**config.mk**
```make
export PLATFORM = ihp-sg13g2
export DESIGN_NAME = gmii_tx_framer
export DESIGN_NICKNAME = d
export VERILOG_FILES = /design/src/rtl/gmii_tx_framer_pkg.sv /design/src/rtl/gmii_tx_framer_crc.sv /design/src/rtl/gmii_tx_framer.sv
export SDC_FILE = /design/constraint.sdc
export NUM_CORES = 1
export LEC_CHECK = 0
export BUFFER_PORTS_ARGS = -buffer_cell sg13g2_buf_4
export CORE_AREA = 24 24 139 142
export CTS_CLUSTER_DIAMETER = 100
export CTS_CLUSTER_SIZE = 6
export DETAILED_ROUTE_END_ITERATION = 8
export DIE_AREA = 0 0 163 166
export GPL_TIMING_DRIVEN = 0
export PLACE_DENSITY_LB_ADDON = 0.08
export SYNTH_ARGS = -nofsm -noshare
export SYNTH_HDL_FRONTEND = slang
export SYNTH_SLANG_ARGS = --single-unit
```
**constraint.sdc**
```tcl
create_clock -name gmii_gtx_clk -period 2.9 [get_ports gmii_gtx_clk]
set_clock_uncertainty 0.2 [all_clocks]
set_input_delay 0.145 -clock gmii_gtx_clk [delete_from_list [all_inputs] [get_ports gmii_gtx_clk]]
set_output_delay 0.145 -clock gmii_gtx_clk [all_outputs]
set_load 0.05 [all_outputs]
```
**src/rtl/gmii_tx_framer_pkg.sv**
```systemverilog
// Shared types and constants for the GMII transmit framer and its CRC step.
package gmii_tx_framer_pkg;

  localparam int unsigned BCNT_W = 16;

  localparam logic [7:0]  PREAMBLE_BYTE = 8'h55;
  localparam logic [7:0]  SFD_BYTE      = 8'hD5;
  localparam logic [31:0] CRC32_POLY    = 32'hEDB88320;
  localparam logic [31:0] CRC32_INIT    = 32'hFFFFFFFF;

  typedef enum logic [2:0] {
    ST_IDLE,
    ST_PRE,
    ST_DATA,
    ST_PAD,
    ST_FCS,
    ST_IFG,
    ST_DRAIN
  } state_e;

  // Show-ahead FIFO head word: end-of-frame flag above the data byte.
  typedef struct packed {
    logic       last;
    logic [7:0] data;
  } fifo_word_t;

endpackage

```
**src/rtl/gmii_tx_framer_crc.sv**
```systemverilog
// One-byte step of the reflected Ethernet CRC-32 (LSB-first bit order).
module crc32_d8
  import gmii_tx_framer_pkg::*;
(
  input  logic [31:0] crc,
  input  logic [7:0]  data,
  output logic [31:0] crc_next_c
);

  always_comb begin
    crc_next_c = crc ^ {24'h000000, data};
    for (int i = 0; i < 8; i++) begin
      crc_next_c = crc_next_c[0] ? ((crc_next_c >> 1) ^ CRC32_POLY) : (crc_next_c >> 1);
    end
  end

endmodule

```
**src/rtl/gmii_tx_framer.sv**
```systemverilog
// Frames FIFO bytes for GMII: preamble/SFD, zero padding, FCS and inter-frame gap.
module gmii_tx_framer
  import gmii_tx_framer_pkg::*;
#(
  parameter int unsigned PRE_LEN     = 7,
  parameter int unsigned MIN_PAYLOAD = 60,
  parameter int unsigned IFG_LEN     = 12
) (
  input  logic       gmii_gtx_clk,
  input  logic       sys_rst,
  input  logic       frm_rdy,
  input  logic       rd_empty,
  input  logic [8:0] rd_data,
  output logic       rd_en,
  output logic       fifo_dv,
  output logic [7:0] fifo_din,
  output logic       underrun
);

  localparam int unsigned PI_MAX   = (PRE_LEN > IFG_LEN) ? PRE_LEN : IFG_LEN;
  localparam int unsigned CNT_MAX  = (PI_MAX > 3) ? PI_MAX : 3;
  localparam int unsigned CNT_W    = $clog2(CNT_MAX + 1);
  localparam int unsigned IFG_LAST = (IFG_LEN > 0) ? IFG_LEN - 1 : 0;

  state_e              state_q, state_d;
  logic [CNT_W-1:0]    cnt_q, cnt_d;
  logic [BCNT_W-1:0]   byte_cnt_q, byte_cnt_d, byte_cnt_inc;
  logic [31:0]         crc_q, crc_d, crc_next_c, fcs_word;
  logic                dv_q, dv_d, underrun_q, underrun_d;
  logic [7:0]          din_q, din_d, crc_byte;
  fifo_word_t          word;

  assign word         = fifo_word_t'(rd_data);
  assign fcs_word     = ~crc_q;
  assign byte_cnt_inc = (byte_cnt_q == {BCNT_W{1'b1}}) ? byte_cnt_q : byte_cnt_q + BCNT_W'(1);

  crc32_d8 u_crc (
    .crc        (crc_q),
    .data       (crc_byte),
    .crc_next_c (crc_next_c)
  );

  // Next-state, pop strobe and next output byte.
  always_comb begin
    state_d    = state_q;
    cnt_d      = cnt_q;
    byte_cnt_d = byte_cnt_q;
    crc_d      = crc_q;
    dv_d       = 1'b0;
    din_d      = 8'h00;
    underrun_d = 1'b0;
    rd_en      = 1'b0;
    crc_byte   = 8'h00;
    case (state_q)
      ST_IDLE: begin
        if (frm_rdy) begin
          dv_d    = 1'b1;
          din_d   = PREAMBLE_BYTE;
          cnt_d   = CNT_W'(1);
          state_d = ST_PRE;
        end
      end
      ST_PRE: begin
        dv_d = 1'b1;
        if (cnt_q < CNT_W'(PRE_LEN)) begin
          din_d = PREAMBLE_BYTE;
          cnt_d = cnt_q + CNT_W'(1);
        end else begin
          din_d      = SFD_BYTE;
          cnt_d      = '0;
          byte_cnt_d = '0;
          crc_d      = CRC32_INIT;
          state_d    = ST_DATA;
        end
      end
      ST_DATA: begin
        if (rd_empty) begin
          underrun_d = 1'b1;
          state_d    = ST_DRAIN;
        end else begin
          rd_en      = 1'b1;
          dv_d       = 1'b1;
          din_d      = word.data;
          crc_byte   = word.data;
          crc_d      = crc_next_c;
          byte_cnt_d = byte_cnt_inc;
          if (word.last) begin
            cnt_d   = '0;
            state_d = (byte_cnt_inc < BCNT_W'(MIN_PAYLOAD)) ? ST_PAD : ST_FCS;
          end
        end
      end
      ST_PAD: begin
        dv_d       = 1'b1;
        crc_d      = crc_next_c;
        byte_cnt_d = byte_cnt_inc;
        if (byte_cnt_inc >= BCNT_W'(MIN_PAYLOAD)) begin
          state_d = ST_FCS;
        end
      end
      ST_FCS: begin
        dv_d  = 1'b1;
        din_d = fcs_word[{cnt_q[1:0], 3'b000} +: 8];
        if (cnt_q[1:0] == 2'd3) begin
          cnt_d   = '0;
          state_d = ST_IFG;
        end else begin
          cnt_d = cnt_q + CNT_W'(1);
        end
      end
      ST_IFG: begin
        if (cnt_q >= CNT_W'(IFG_LAST)) begin
          cnt_d   = '0;
          state_d = ST_IDLE;
        end else begin
          cnt_d = cnt_q + CNT_W'(1);
        end
      end
      ST_DRAIN: begin
        if (!rd_empty) begin
          rd_en = 1'b1;
          if (word.last) begin
            cnt_d   = '0;
            state_d = ST_IFG;
          end
        end
      end
      default: state_d = ST_IDLE;
    endcase
  end

  always_ff @(posedge gmii_gtx_clk) begin
    if (sys_rst) begin
      state_q    <= ST_IDLE;
      cnt_q      <= '0;
      byte_cnt_q <= '0;
      crc_q      <= CRC32_INIT;
      dv_q       <= 1'b0;
      din_q      <= 8'h00;
      underrun_q <= 1'b0;
    end else begin
      state_q    <= state_d;
      cnt_q      <= cnt_d;
      byte_cnt_q <= byte_cnt_d;
      crc_q      <= crc_d;
      dv_q       <= dv_d;
      din_q      <= din_d;
      underrun_q <= underrun_d;
    end
  end

  assign fifo_dv  = dv_q;
  assign fifo_din = din_q;
  assign underrun = underrun_q;

endmodule
```
**Yosys cells after proc, flatten, opt, wreduce, memory -nomap -nowiden**

Cells that the tools add are included.

- $add $sub $neg: 2
- $mul: 0
- Divide/modulo/power cells: 0
- Order comparisons: 4
- Equal/unequal tests: 19
- Shifts and indexed selects: 1
- Muxes and demuxes: 43
- Bitwise operators: 11
- Reduce and logical (&&, ||, !) cells: 9

Operators with widths:

| kind | number |
|---|---|
| $mux 32 | 10 |
| $not 13->14 | 8 |
| $pmux 32 s3 | 1 |
| $mux 16 | 3 |
| $pmux 16 s3 | 1 |
| $not 32->32 | 1 |
| $pmux 8 s4 | 1 |
| $shiftx 32x6->8 | 1 |
| $xor 32x8->32 | 1 |
| $mux 3 | 10 |
| $mux 4 | 6 |
| $mux 8 | 3 |
| $pmux 3 s7 | 1 |
| $pmux 4 s5 | 1 |
| $ne 2x2->1 const B | 9 |
| $add 16x1->16 const B | 1 |
| $eq 16x16->1 const B | 1 |
| $ge 16x6->1 const B | 1 |
| $lt 16x6->1 const B | 1 |
| $eq 3x3->1 const B | 3 |
| $reduce_and 8->1 | 1 |
| $mux 7 | 1 |
| $eq 3x2->1 const B | 2 |
| $reduce_bool 5->1 | 1 |
| other kinds (16) | 20 |

- Register bits after elaboration: 65
- Bits in latches: 0
- Memory bits (writable): 0
- Bits in read-only memories: 0
- Output and inout bits: 11
- Word-level logic and storage cells: 96
- Memories kept: 0

**Logic depth before layout (Yosys ltp)**

Gate-level depths: netlist of run 1.

- Depth after elaboration: 21
- Mapped depth: 10
- Mapped depth without buffers: 7

**By module**

A second synthesis of run 1 with hierarchy kept.

- Cells, all modules: 490
- Area, all modules: 7578.6 µm²

Modules (own cells, without submodules):

| module | instances | cells each | area an instance (µm²) | sequential area each (µm²) |
|---|---|---|---|---|
| gmii_tx_framer | 1 | 416 | 6513.5 | 3184.3 |
| crc32_d8 | 1 | 74 | 1065.1 | 0.0 |

**Least setup slack after synthesis of run 1**

No wires, ideal clock.

- Kind: flip-flop to flip-flop
- Start point: register state_q[0]
- End point: register crc_q[19]
- Library setup time: 0.121 ns
- Data arrival time: 1.468 ns
- Path slack: 1.112 ns
- Stages on the path, launching flop included: 10
- Path buffers: 2
- Cell sequence: dfrbpq_1 -> buf_8 -> or2_1 -> buf_4 -> nor3_2 -> xnor2_1 -> xnor2_1 -> xnor2_1 -> mux2_1 -> nor2_1

- Word-level cells in the longest chain between the ends: 18
- Elaborated cells on any way between the ends: 26
- Classes of those cells: eq/ne (5); mux (11); bitwise (8); reduce/logical (2)

Ends and longest elaborated chain:

| item | line | source |
|---|---|---|
| start: declaration | gmii_tx_framer.sv:25 | `state_e state_q, state_d;` |
| start signal: assignment | gmii_tx_framer.sv:142 | `state_q <= state_d;` |
| $eq 3x2->1 | gmii_tx_framer.sv:54 | `case (state_q)` |
| $mux 8 | gmii_tx_framer.sv:54 |  |
| $xor 32x8->32 | gmii_tx_framer_crc.sv:11 | `crc_next_c = crc ^ {24'h000000, data};` |
| $mux 32 (2 in a row) | gmii_tx_framer_crc.sv:13 | `crc_next_c = crc_next_c[0] ? ((crc_next_c >> 1) ^ CRC32_POLY) : (crc_next_c >> 1);` |
| $not 13->14 (no line) | - |  |
| $mux 32 | gmii_tx_framer_crc.sv:13 |  |
| $not 13->14 (no line) | - |  |
| $mux 32 (2 in a row) | gmii_tx_framer_crc.sv:13 |  |
| $not 13->14 (no line) | - |  |
| $mux 32 | gmii_tx_framer_crc.sv:13 |  |
| $not 13->14 (no line) | - |  |
| $mux 32 | gmii_tx_framer_crc.sv:13 |  |
| $not 13->14 (no line) | - |  |
| $mux 32 | gmii_tx_framer_crc.sv:13 |  |
| $mux 32 | gmii_tx_framer.sv:77 | `if (rd_empty) begin` |
| $pmux 32 s3 | gmii_tx_framer.sv:54 |  |
| end signal: assignment | gmii_tx_framer.sv:145 | `crc_q <= crc_d;` |
| end: declaration | gmii_tx_framer.sv:28 | `logic [31:0] crc_q, crc_d, crc_next_c, fcs_word;` |

Parallel ways exist; a longest one is shown, timed or not. The select of a mux whose other input is x is not followed.
A chain may end at the register's enable or synchronous reset.

**Worst setup path in the final report of run 1**

- Start point: register state_q[0]
- End point: register crc_q[24]

- Word-level cells in the longest chain between the ends: 18
- Elaborated cells on any way between the ends: 24
- Classes of those cells: eq/ne (5); mux (11); bitwise (6); reduce/logical (2)

Ends and longest elaborated chain:

| item | line |
|---|---|
| $eq 3x2->1 | gmii_tx_framer.sv:54 |
| $mux 8 | gmii_tx_framer.sv:54 |
| $xor 32x8->32 | gmii_tx_framer_crc.sv:11 |
| $mux 32 | gmii_tx_framer_crc.sv:13 |
| $not 13->14 (no line) | - |
| $mux 32 | gmii_tx_framer_crc.sv:13 |
| $not 13->14 (no line) | - |
| $mux 32 (2 in a row) | gmii_tx_framer_crc.sv:13 |
| $not 13->14 (no line) | - |
| $mux 32 | gmii_tx_framer_crc.sv:13 |
| $not 13->14 (no line) | - |
| $mux 32 (2 in a row) | gmii_tx_framer_crc.sv:13 |
| $not 13->14 (no line) | - |
| $mux 32 | gmii_tx_framer_crc.sv:13 |
| $mux 32 | gmii_tx_framer.sv:77 |
| $pmux 32 s3 | gmii_tx_framer.sv:54 |

Parallel ways exist; a longest one is shown, timed or not. The select of a mux whose other input is x is not followed.

==> impl_metrics.json, run 1 <==
{
  "outcome": "finished, violations left",
  "violations": "fanout limit",
  "gr-total-overflow": 0,
  "worst_slew_pin_slew_ps": 470.0,
  "dieArea_um2": 27060,
  "yosysWarnings": 1,
  "io_pins": 24,
  "place.gp.congestion": 0.5051,
  "power.leakage_nw": 285.7,
  "cts.path.max_buffers": 2,
  "post_cts_resized": 0,
  "ys_types": 31,
  "cts_buffers": 17,
  "cp-start-kind": "flip-flop",
  "grt_antenna_before_repair": 0,
  "cts_root_buf": "buf_4",
  "slew_violations": 0,
  "drt_pre_antenna_iters": 4,
  "rows": 30,
  "arrival_ps": 2260,
  "fp.dieH_um": 166,
  "ys_seq_elements": 65,
  "pre_cts_ws_ps": 685.8,
  "layout-drive-gt1-share_pct": 6.949,
  "dp_cells": 615,
  "dpl.hpwl_um": 12300,
  "cp_max_fo": 8,
  "start_util_pct": 59.41,
  "fin_hold_ws_ps": 50.49,
  "area_growth_syn_to_layout_pct": 21.69,
  "rsz0062_at_grt": "false",
  "fmax_ghz": 0.4430,
  "taps": 0,
  "cp.required_ps": 2900,
  "grt_first_pass_wirelength_um": 26580,
  "fp.dieW_um": 163,
  "finalCriticalPeriod_ps": 2257,
  "syn-cell-area_um2": 7729,
  "io_buffers": 21,
  "tritoncts": "built",
  "totalPowerFinal_mw": 3.561,
  "htree_levels": 4,
  "num_antenna_cells": 0,
  "nNetsFinal": 662,
  "grt_max_degree": 17,
  "hp-class": "input port to flip-flop",
  "ir_worst_vdd_mv": 6.349,
  "track_usage_pct": 8.545,
  "maxCapViolCount": 0,
  "drcViolationCount": 0,
  "avgSynthCellArea_um2": 15.34,
  "vias": 4039,
  "power_density_nw_per_um2": 378.6,
  "ys_seq_area_share_pct": 41.20,
  "wl_per_cell_um": 24.49,
  "ant_nets": 0,
  "crit_path_end_kind": "flip-flop",
  "drv_fanout": 1,
  "setup_viol": 0,
  "cts_sinks": 65,
  "wirelength_um": 16210,
  "core_area_um2": 13010,
  "clk_latency_ps": 330,
  "fin_setup_tns_ps": 0,
  "min_period_over_period_pct": 77.84,
  "slew_headroom_pct": 81.26,
  "hold_buffers": 15,
  "hold_violations": 0,
  "synthCells": 504,
  "postCtsSetupRepairBufs": 0,
  "first_global_vias": 4034,
  "avgViaCountPerCell": 6.101,
  "setup_ws_ps": 642.8,
  "clkTransAtPathRegs_ps": 30,
  "drt_iter0_markers": 281,
  "crit_type": "flip-flop to flip-flop",
  "instances_no_fill": 662
}
[routing by layer]
metal   share of wire [%]  track usage, %  wire length (um)  up-vias
Metal2                 46           20.79              7529     1848
Metal1                  -               -                 -     2015
Metal4                6.9          0.1469              1113       12
Metal3                 46           13.90              7438      164
Metal5               0.80               0               129        -
[report_power, final]
group          switching (mW)  total, mW  internal (mW)
Clock                   0.274      0.705          0.431
Combinational           0.796       1.45          0.652
Sequential             0.0625       1.41           1.35
Total                    1.13       3.56           2.43
[cell usage after synthesis]
master | number | area share [%]
mux2_1 | 1 | 0.23
and2_1 | 17 | 2.0
nor2b_1 | 7 | 0.82
xnor2_1 | 59 | 11
dfrbpq_1 | 65 | 41
or2_1 | 7 | 0.82
or4_1 | 4 | 0.75
nor2_1 | 35 | 3.3
buf_4 | 2 | 0.38
a21o_1 | 4 | 0.66
a221oi_1 | 2 | 0.38
a22oi_1 | 17 | 2.4
nand3b_1 | 6 | 0.99
tiehi | 1 | 0.094
o21ai_1 | 23 | 2.7
nand3_1 | 31 | 3.6
buf_2 | 3 | 0.35
buf_1 | 28 | 2.6
nor2b_2 | 1 | 0.16
a21oi_1 | 46 | 5.4
and3_1 | 1 | 0.16
xor2_1 | 22 | 4.1
nor4_1 | 4 | 0.56
inv_1 | 21 | 1.5
nor3_1 | 30 | 3.5
nor3_2 | 1 | 0.21
nand2_1 | 44 | 4.1
mux4_1 | 8 | 3.9
nand2b_1 | 12 | 1.4
buf_8 | 1 | 0.31
and4_1 | 1 | 0.19
[stage by stage]
| stage | cell area [um2] | utilization [%] |
|---|---|---|
| 3_5_place_dp | 8687 | 66.78 |
| 6_report | 9406 | 72.30 |
| 3_3_place_gp | 8499 | 65.33 |
| 5_1_grt | 9406 | 72.30 |
| 4_1_cts | 9406 | 72.30 |
| 2_1_floorplan | 8194 | - |
[logic make-up (layout without fill, tap and decap cells)]
group	after synthesis	in the layout	synth area share, %
XOR/XNOR	81	81	15.21
multiplexers	9	9	4.179
AO/OA/AOI/OAI	92	92	11.52
other	1	65	0.09390
flip-flops	65	65	41.20
AND/OR/NAND/NOR	201	201	22.65
buffers and inverters	55	149	5.141
[layout make-up]
cell class | count | area, um2
plain buffers | 34 | 283.0
clock buffers | 17 | 391.9
clock inverters | 15 | 81.65
fillers | 587 | 3603
inverters | 21 | 114.3
multi-input cells | 383 | 4140
flip-flops and latches | 65 | 3184
tie cells | 65 | 471.7
repair buffers | 62 | 738.5
[sequential cells by signal, indices dropped and copies added (netlist names)]
name        flops
crc_q          32
byte_cnt_q     16
fifo_din        8
cnt_q           4
state_q         3
fifo_dv         1
underrun        1
[path summary, 6_finish.rpt]
check / startpoint / endpoint / slack, ps / cells after the start
worst min register to register: byte_cnt_q[5] / byte_cnt_q[5] / 90 / 2
worst min-delay path: rd_data[8] / state_q[1] / 50 / 6
worst max-delay path: state_q[0] / crc_q[24] / 640 / 8
worst max register to register: state_q[0] / crc_q[24] / 640 / 8
[worst max-delay path, cell delays in order (launching register included)]
cell	delay [ps]
dfrbpq_1	180
buf_8	80
nor2_1	270
nand3_1	250
xnor2_1	280
xnor2_1	310
xnor2_1	310
xnor2_1	160
a22oi_1	90
[placed cells by master, fill, tap and decap left out, types with 2 or more instances in the layout]
| master | count |
|---|---|
| a21o_1 | 4 |
| a21oi_1 | 46 |
| a221oi_1 | 2 |
| a22oi_1 | 17 |
| and2_1 | 17 |
| buf_1 | 54 |
| buf_2 | 3 |
| buf_4 | 24 |
| buf_8 | 17 |
| dfrbpq_1 | 65 |
| dlygate4sd3_1 | 15 |
| inv_1 | 36 |
| mux4_1 | 8 |
| nand2_1 | 44 |
| nand2b_1 | 12 |
| nand3_1 | 31 |
| nand3b_1 | 6 |
| nor2_1 | 35 |
| nor2b_1 | 7 |
| nor3_1 | 30 |
| nor4_1 | 4 |
| o21ai_1 | 23 |
| or2_1 | 7 |
| or4_1 | 4 |
| tiehi | 65 |
| xnor2_1 | 59 |
| xor2_1 | 22 |
Power figures use the tool's default switching activity.
==> run 2: changes to the inputs <==
- ABC_AREA: unset -> 1
- CORE_AREA: 24 24 139 142 -> 24 24 137 140
- DIE_AREA: 0 0 163 166 -> 0 0 161 164
- clock period: 2.9 -> 2.2 ns (I/O delays scaled with it)
==> impl_metrics.json, run 2 <==
{
  "routed.top_layer": "Metal5",
  "yosysWarnings": 1,
  "ys_types": 29,
  "r2r_slack_ps": 60,
  "ys_top_cells_by_area": "dfrbpq_1 (42%), a21oi_1 (9.8%), xnor2_1 (9.3%)",
  "final_core_util_pct": 76.81,
  "outcome": "finished, violations left",
  "drt_iter0_markers": 489,
  "fillers": 556,
  "ys_seq_elements": 65,
  "cp.required_ps": 2210,
  "min_period_over_period_pct": 97.36,
  "largest_register_ffs": 32,
  "final_common_cell": "nand2_1",
  "fp.dieW_um": 161,
  "gr-total-overflow": 0,
  "yosysTopAreaCell": "dfrbpq_1",
  "cts_sinks": 65,
  "metal3_length_um": 7522,
  "dpl.hpwl_um": 12400,
  "metal4_length_um": 1835,
  "min-delay-start": "frm_rdy",
  "r2r_cells": 16,
  "ant_nets": 0,
  "first_global_vias": 4163,
  "hp-class": "input port to flip-flop",
  "violations": "fanout limit",
  "rsz0062_at_grt": "true",
  "wl_per_cell_um": 24.05,
  "fmax_ghz": 0.4669,
  "syn-cell-area_um2": 7501,
  "wirelength_um": 18060,
  "timing.rr.start": "state_q[0]",
  "htree_levels": 4,
  "worstHoldEndpoint": "cnt_q[3]",
  "maxCapViolCount": 0,
  "crit_path_end_kind": "flip-flop",
  "layout-drive-gt1-share_pct": 10.92,
  "synthFlopType": "dfrbpq_1",
  "r2r-end": "crc_q[23]",
  "avgSynthCellArea_um2": 13.99,
  "final_cell_mix": "nand2_1 (83), a21oi_1 (81), buf_1 (73)",
  "fin_hold_ws_ps": 41.07,
  "grt_antenna_before_repair": 0,
  "finalCriticalPeriod_ps": 2142,
  "drt-metal2-wl_um": 8662,
  "grt_max_degree": 17,
  "num_antenna_cells": 0,
  "synthTopCellsByCount": "nand2_1 (85), a21oi_1 (81), o21ai_1 (70)",
  "crit_type": "flip-flop to flip-flop",
  "drt_pre_antenna_iters": 5,
  "start_util_pct": 58.64,
  "synthCells": 536,
  "crit_family": "XOR/XNOR gates",
  "path_cells": "buf_16 -> nor3_2 -> nand2_2 -> inv_4 -> buf_16 -> nand2_2 -> xnor2_1 -> buf_2 -> buf_2 -> xor2_1 -> xnor2_1 -> xnor2_1 -> nand2_1 -> nand2_1 -> o21ai_1 -> nand2_1",
  "synth.most_common_cell": "nand2_1",
  "min_path_cells": 6,
  "rows": 30,
  "tritoncts": "built",
  "fp.dieH_um": 164,
  "top_register": "crc_q",
  "cts.path.max_buffers": 2,
  "ys_seq_area_share_pct": 42.45,
  "cp_max_fo": 7,
  "taps": 0,
  "nNetsFinal": 751,
  "hold_violations": 0,
  "drv_fanout": 1,
  "multi_input_area_um2": 3785,
  "power_density_nw_per_um2": 624.8,
  "setup_viol": 0,
  "slew_violations": 0,
  "clk_latency_ps": 330,
  "cts_buffers": 17,
  "fin_setup_tns_ps": 0,
  "power.leakage_nw": 254.7,
  "drcViolationCount": 0,
  "grt_first_pass_wirelength_um": 27570,
  "place.gp.congestion": 0.5155,
  "slowest_stage": "dfrbpq_2",
  "arrival_ps": 2160,
  "area_growth_syn_to_layout_pct": 30.99,
  "cts_root_buf": "buf_4",
  "ir_worst_vdd_mv": 10.04,
  "crit_path_max_incr_delay_ps": 200,
  "synth_top_area_share_pct": 42.45,
  "cp.buffers_inverters": 5,
  "worst_slew_pin_slew_ps": 322.2,
  "core_area_um2": 12790,
  "totalPowerFinal_mw": 6.139,
  "vias": 4482,
  "io_pins": 24,
  "clkTransAtPathRegs_ps": 30,
  "dieArea_um2": 26400,
  "track_usage_pct": 9.330,
  "seq_area_um2": 3190,
  "avgViaCountPerCell": 5.968,
  "cp-start-kind": "flip-flop",
  "io_buffers": 23,
  "slew_headroom_pct": 87.15
}
run 2: cell count changes in the layout (fill, tap and decap cells not counted), moves of 16 or more:
cell / change
o21ai_1: +47
nand2_1: +39
a21oi_1: +35
inv_1: +27
nor3_1: -25
nand3_1: -20
buf_1: +19
a22oi_1: -16
run 2: per-stage QoR:
stage	std cells	instance area, um2	setup slack (ps)
floorplan	600	7967	-80.31
global placement	623	8301	-299.4
detailed placement	644	8453	-654.9
CTS	724	9498	-9.110
global route	751	9825	-31.00
finish	751	9825	58.18
run 2: how the worst max path moves through the flow:
stage                    start   endpoint  cells after the start
finish              state_q[0]  crc_q[23]                     16
global route        state_q[0]  crc_q[23]                     18
CTS                 state_q[0]  crc_q[23]                     15
detailed placement  state_q[0]  crc_q[23]                     15
global placement    state_q[1]  crc_q[23]                     14
floorplan           state_q[1]  crc_q[20]                     13
run 2: kinds of logic (layout without fill, tap and decap cells):
| kind of cell | after synthesis | in the layout | synth area share (%) |
|---|---|---|---|
| flip-flops | 65 | 65 | 42.45 |
| buffers and inverters | 75 | 226 | 7.233 |
| AO/OA/AOI/OAI | 161 | 161 | 20.08 |
| multiplexers | 2 | 2 | 0.4838 |
| other | 1 | 65 | 0.09676 |
| XOR/XNOR | 61 | 61 | 11.80 |
| AND/OR/NAND/NOR | 171 | 171 | 17.85 |
run 2: area by class of cell:
class	count	area share, %
inverter	52	3.139
multi-input combinational	395	38.52
tie	65	4.801
sequential	65	32.47
clock buffer	17	3.989
timing repair buffer	120	13.91
buffer	22	2.345
clock inverter	15	0.8310
run 2: report_power, final:
part | total (mW) | switching [mW] | internal [mW]
registers | 2.12 | 0.165 | 1.96
clock network | 0.944 | 0.376 | 0.568
logic | 3.07 | 1.80 | 1.27
total | 6.14 | 2.35 | 3.79
run 2: routing by layer:
metal,global-route usage [%],vias up
Metal4,1.274,9
Metal3,13.50,302
Metal2,24.04,1999
Metal5,0,-
Metal1,-,2172
run 2: repair_timing:
item	CTS	global route
setup endpoints to repair	42	40
hold endpoints to repair	18	0
gates resized for setup	11	19
pin swaps	11	14
setup buffers	28	28
hold buffers	20	0
run 2: worst reg2reg max path: stages (launching register included):
cell and delay [ps]:
dfrbpq_2 200, buf_16 80, nor3_2 120, nand2_2 90, inv_4 50, buf_16 70
nand2_2 50, xnor2_1 80, buf_2 110, buf_2 100, xor2_1 160, xnor2_1 190
xnor2_1 170, nand2_1 70, nand2_1 60, o21ai_1 140, nand2_1 80
==> run 3: changes to the inputs <==
- BUFFER_PORTS_ARGS: -buffer_cell sg13g2_buf_4 -> -buffer_cell sg13g2_buf_2
- SETUP_SLACK_MARGIN: unset -> 0.15
==> impl_metrics.json, run 3 (synthesis results as in run 2) <==
{
  "outcome": "finished, violations left",
  "violations": "fanout limit, setup timing",
  "final_common_cell": "a21oi_1",
  "power_density_nw_per_um2": 650.9,
  "htree_levels": 4,
  "slew_violations": 0,
  "totalPowerFinal_mw": 6.694,
  "fin_hold_ws_ps": 104.8,
  "drt_pre_antenna_iters": 5,
  "largest_register_ffs": 32,
  "timing.rr.start": "state_q[0]",
  "start_util_pct": 58.64,
  "cts_buffers": 17,
  "drv_fanout": 1,
  "power.leakage_nw": 237.9,
  "gr-total-overflow": 0,
  "grt_antenna_before_repair": 0,
  "worstHoldEndpoint": "byte_cnt_q[12]",
  "rsz0062_at_grt": "true",
  "finalCriticalPeriod_ps": 2214,
  "place_area_um2": 8328,
  "hold_violations": 0,
  "rows": 30,
  "instances_no_fill": 782,
  "cp_max_fo": 4,
  "io_buffers": 23,
  "maxCapViolCount": 0,
  "cts_root_buf": "buf_4",
  "core_area_um2": 12790,
  "r2r-end": "crc_q[16]",
  "fmax_ghz": 0.4516,
  "taps": 0,
  "num_antenna_cells": 0,
  "dieArea_um2": 26400,
  "setup_viol": 1,
  "fp.dieW_um": 161,
  "clkTransAtPathRegs_ps": 30,
  "drt-metal2-wl_um": 9466,
  "slew_headroom_pct": 87.68,
  "tritoncts": "built",
  "ir_worst_vdd_mv": 8.036,
  "ant_nets": 0,
  "cts.path.max_buffers": 2,
  "r2r_slack_ps": 20,
  "cp.required_ps": 1890,
  "min-delay-start": "byte_cnt_q[12]",
  "final_cell_mix": "a21oi_1 (78), nand2_1 (76), buf_1 (73)",
  "dp_cells": 644,
  "first_global_vias": 4174,
  "metal4_length_um": 2158,
  "vias": 4670,
  "area_growth_syn_to_layout_pct": 37.11,
  "r2r_cells": 16,
  "hp-class": "flip-flop to flip-flop",
  "setup_ws_ps": -14.20,
  "layout-drive-gt1-share_pct": 17.52,
  "drt_iter0_markers": 536,
  "drcViolationCount": 0,
  "routed.top_layer": "Metal5",
  "wirelength_um": 19520,
  "min_path_cells": 2,
  "crit_path_end_kind": "output port",
  "grt_first_pass_wirelength_um": 27580,
  "final_area_um2": 10280,
  "worst_slew_pin_slew_ps": 308.9,
  "wl_per_cell_um": 24.96,
  "metal3_length_um": 7865,
  "avgViaCountPerCell": 5.972,
  "cp-start-kind": "flip-flop",
  "nNetsFinal": 782,
  "grt_max_degree": 17,
  "fin_setup_tns_ps": -14.20,
  "dpl.hpwl_um": 12200,
  "min_period_over_period_pct": 100.6,
  "clk_latency_ps": 340,
  "pre_cts_ws_ps": -639.5,
  "crit_type": "flip-flop to output port",
  "place.gp.congestion": 0.5153,
  "top_register": "crc_q",
  "arrival_ps": 1900,
  "cts_sinks": 65,
  "final_core_util_pct": 80.40,
  "track_usage_pct": 9.318,
  "fillers": 515,
  "fp.dieH_um": 164,
  "io_pins": 24
}
[run 3: timing repair]
item	in CTS	in global routing
pin swaps	22	38
gates cloned	0	0
endpoints found under the hold margin	21	0
setup buffers	47	39
setup endpoints to repair	51	44
hold buffers	20	0
resized for setup	23	80
[run 3: final cells by class]
cell class	instances	area, um2	area share, %
Multi-Input combinational cell	395	3870	37.63
Sequential cell	65	3192	31.03
Timing Repair Buffer	150	1675	16.28
Tie cell	65	471.7	4.587
Clock buffer	17	391.9	3.811
Inverter	52	335.7	3.264
Buffer	23	266.7	2.594
Clock inverter	15	81.65	0.7939
[run 3: critical path: stages, from the launching register on]
cell,delay (ps)
dfrbpq_2,190
buf_8,80
buf_16,70
nor3_2,130
buf_1,100
buf_1,60
buf_1,80
buf_2,100
buf_2,80
buf_8,70
buf_8,60
buf_2,60
buf_2,70
buf_2,70
buf_2,70
buf_1,60
buf_1,70
buf_2,80
buf_8,80
[run 3: report_power, final]
group,internal (mW),switching (mW)
clock,0.568,0.380
combinational,1.62,2.00
sequential,1.96,0.165
total,4.15,2.55
[run 3: how the worst max path moves through the flow]
stage,from,endpoint,slack (ps)
floorplan,state_q[1],crc_q[20],-80
global placement,state_q[1],crc_q[19],-290
detailed placement,state_q[0],crc_q[19],-640
CTS,state_q[0],crc_q[23],160
global route,state_q[0],rd_en,-120
finish,state_q[0],rd_en,-10
[run 3: per-layer routing]
layer   track usage [%]  vias up
Metal5                0        -
Metal1                -     2230
Metal4           0.6983        3
Metal2            24.21     2095
Metal3            13.77      342
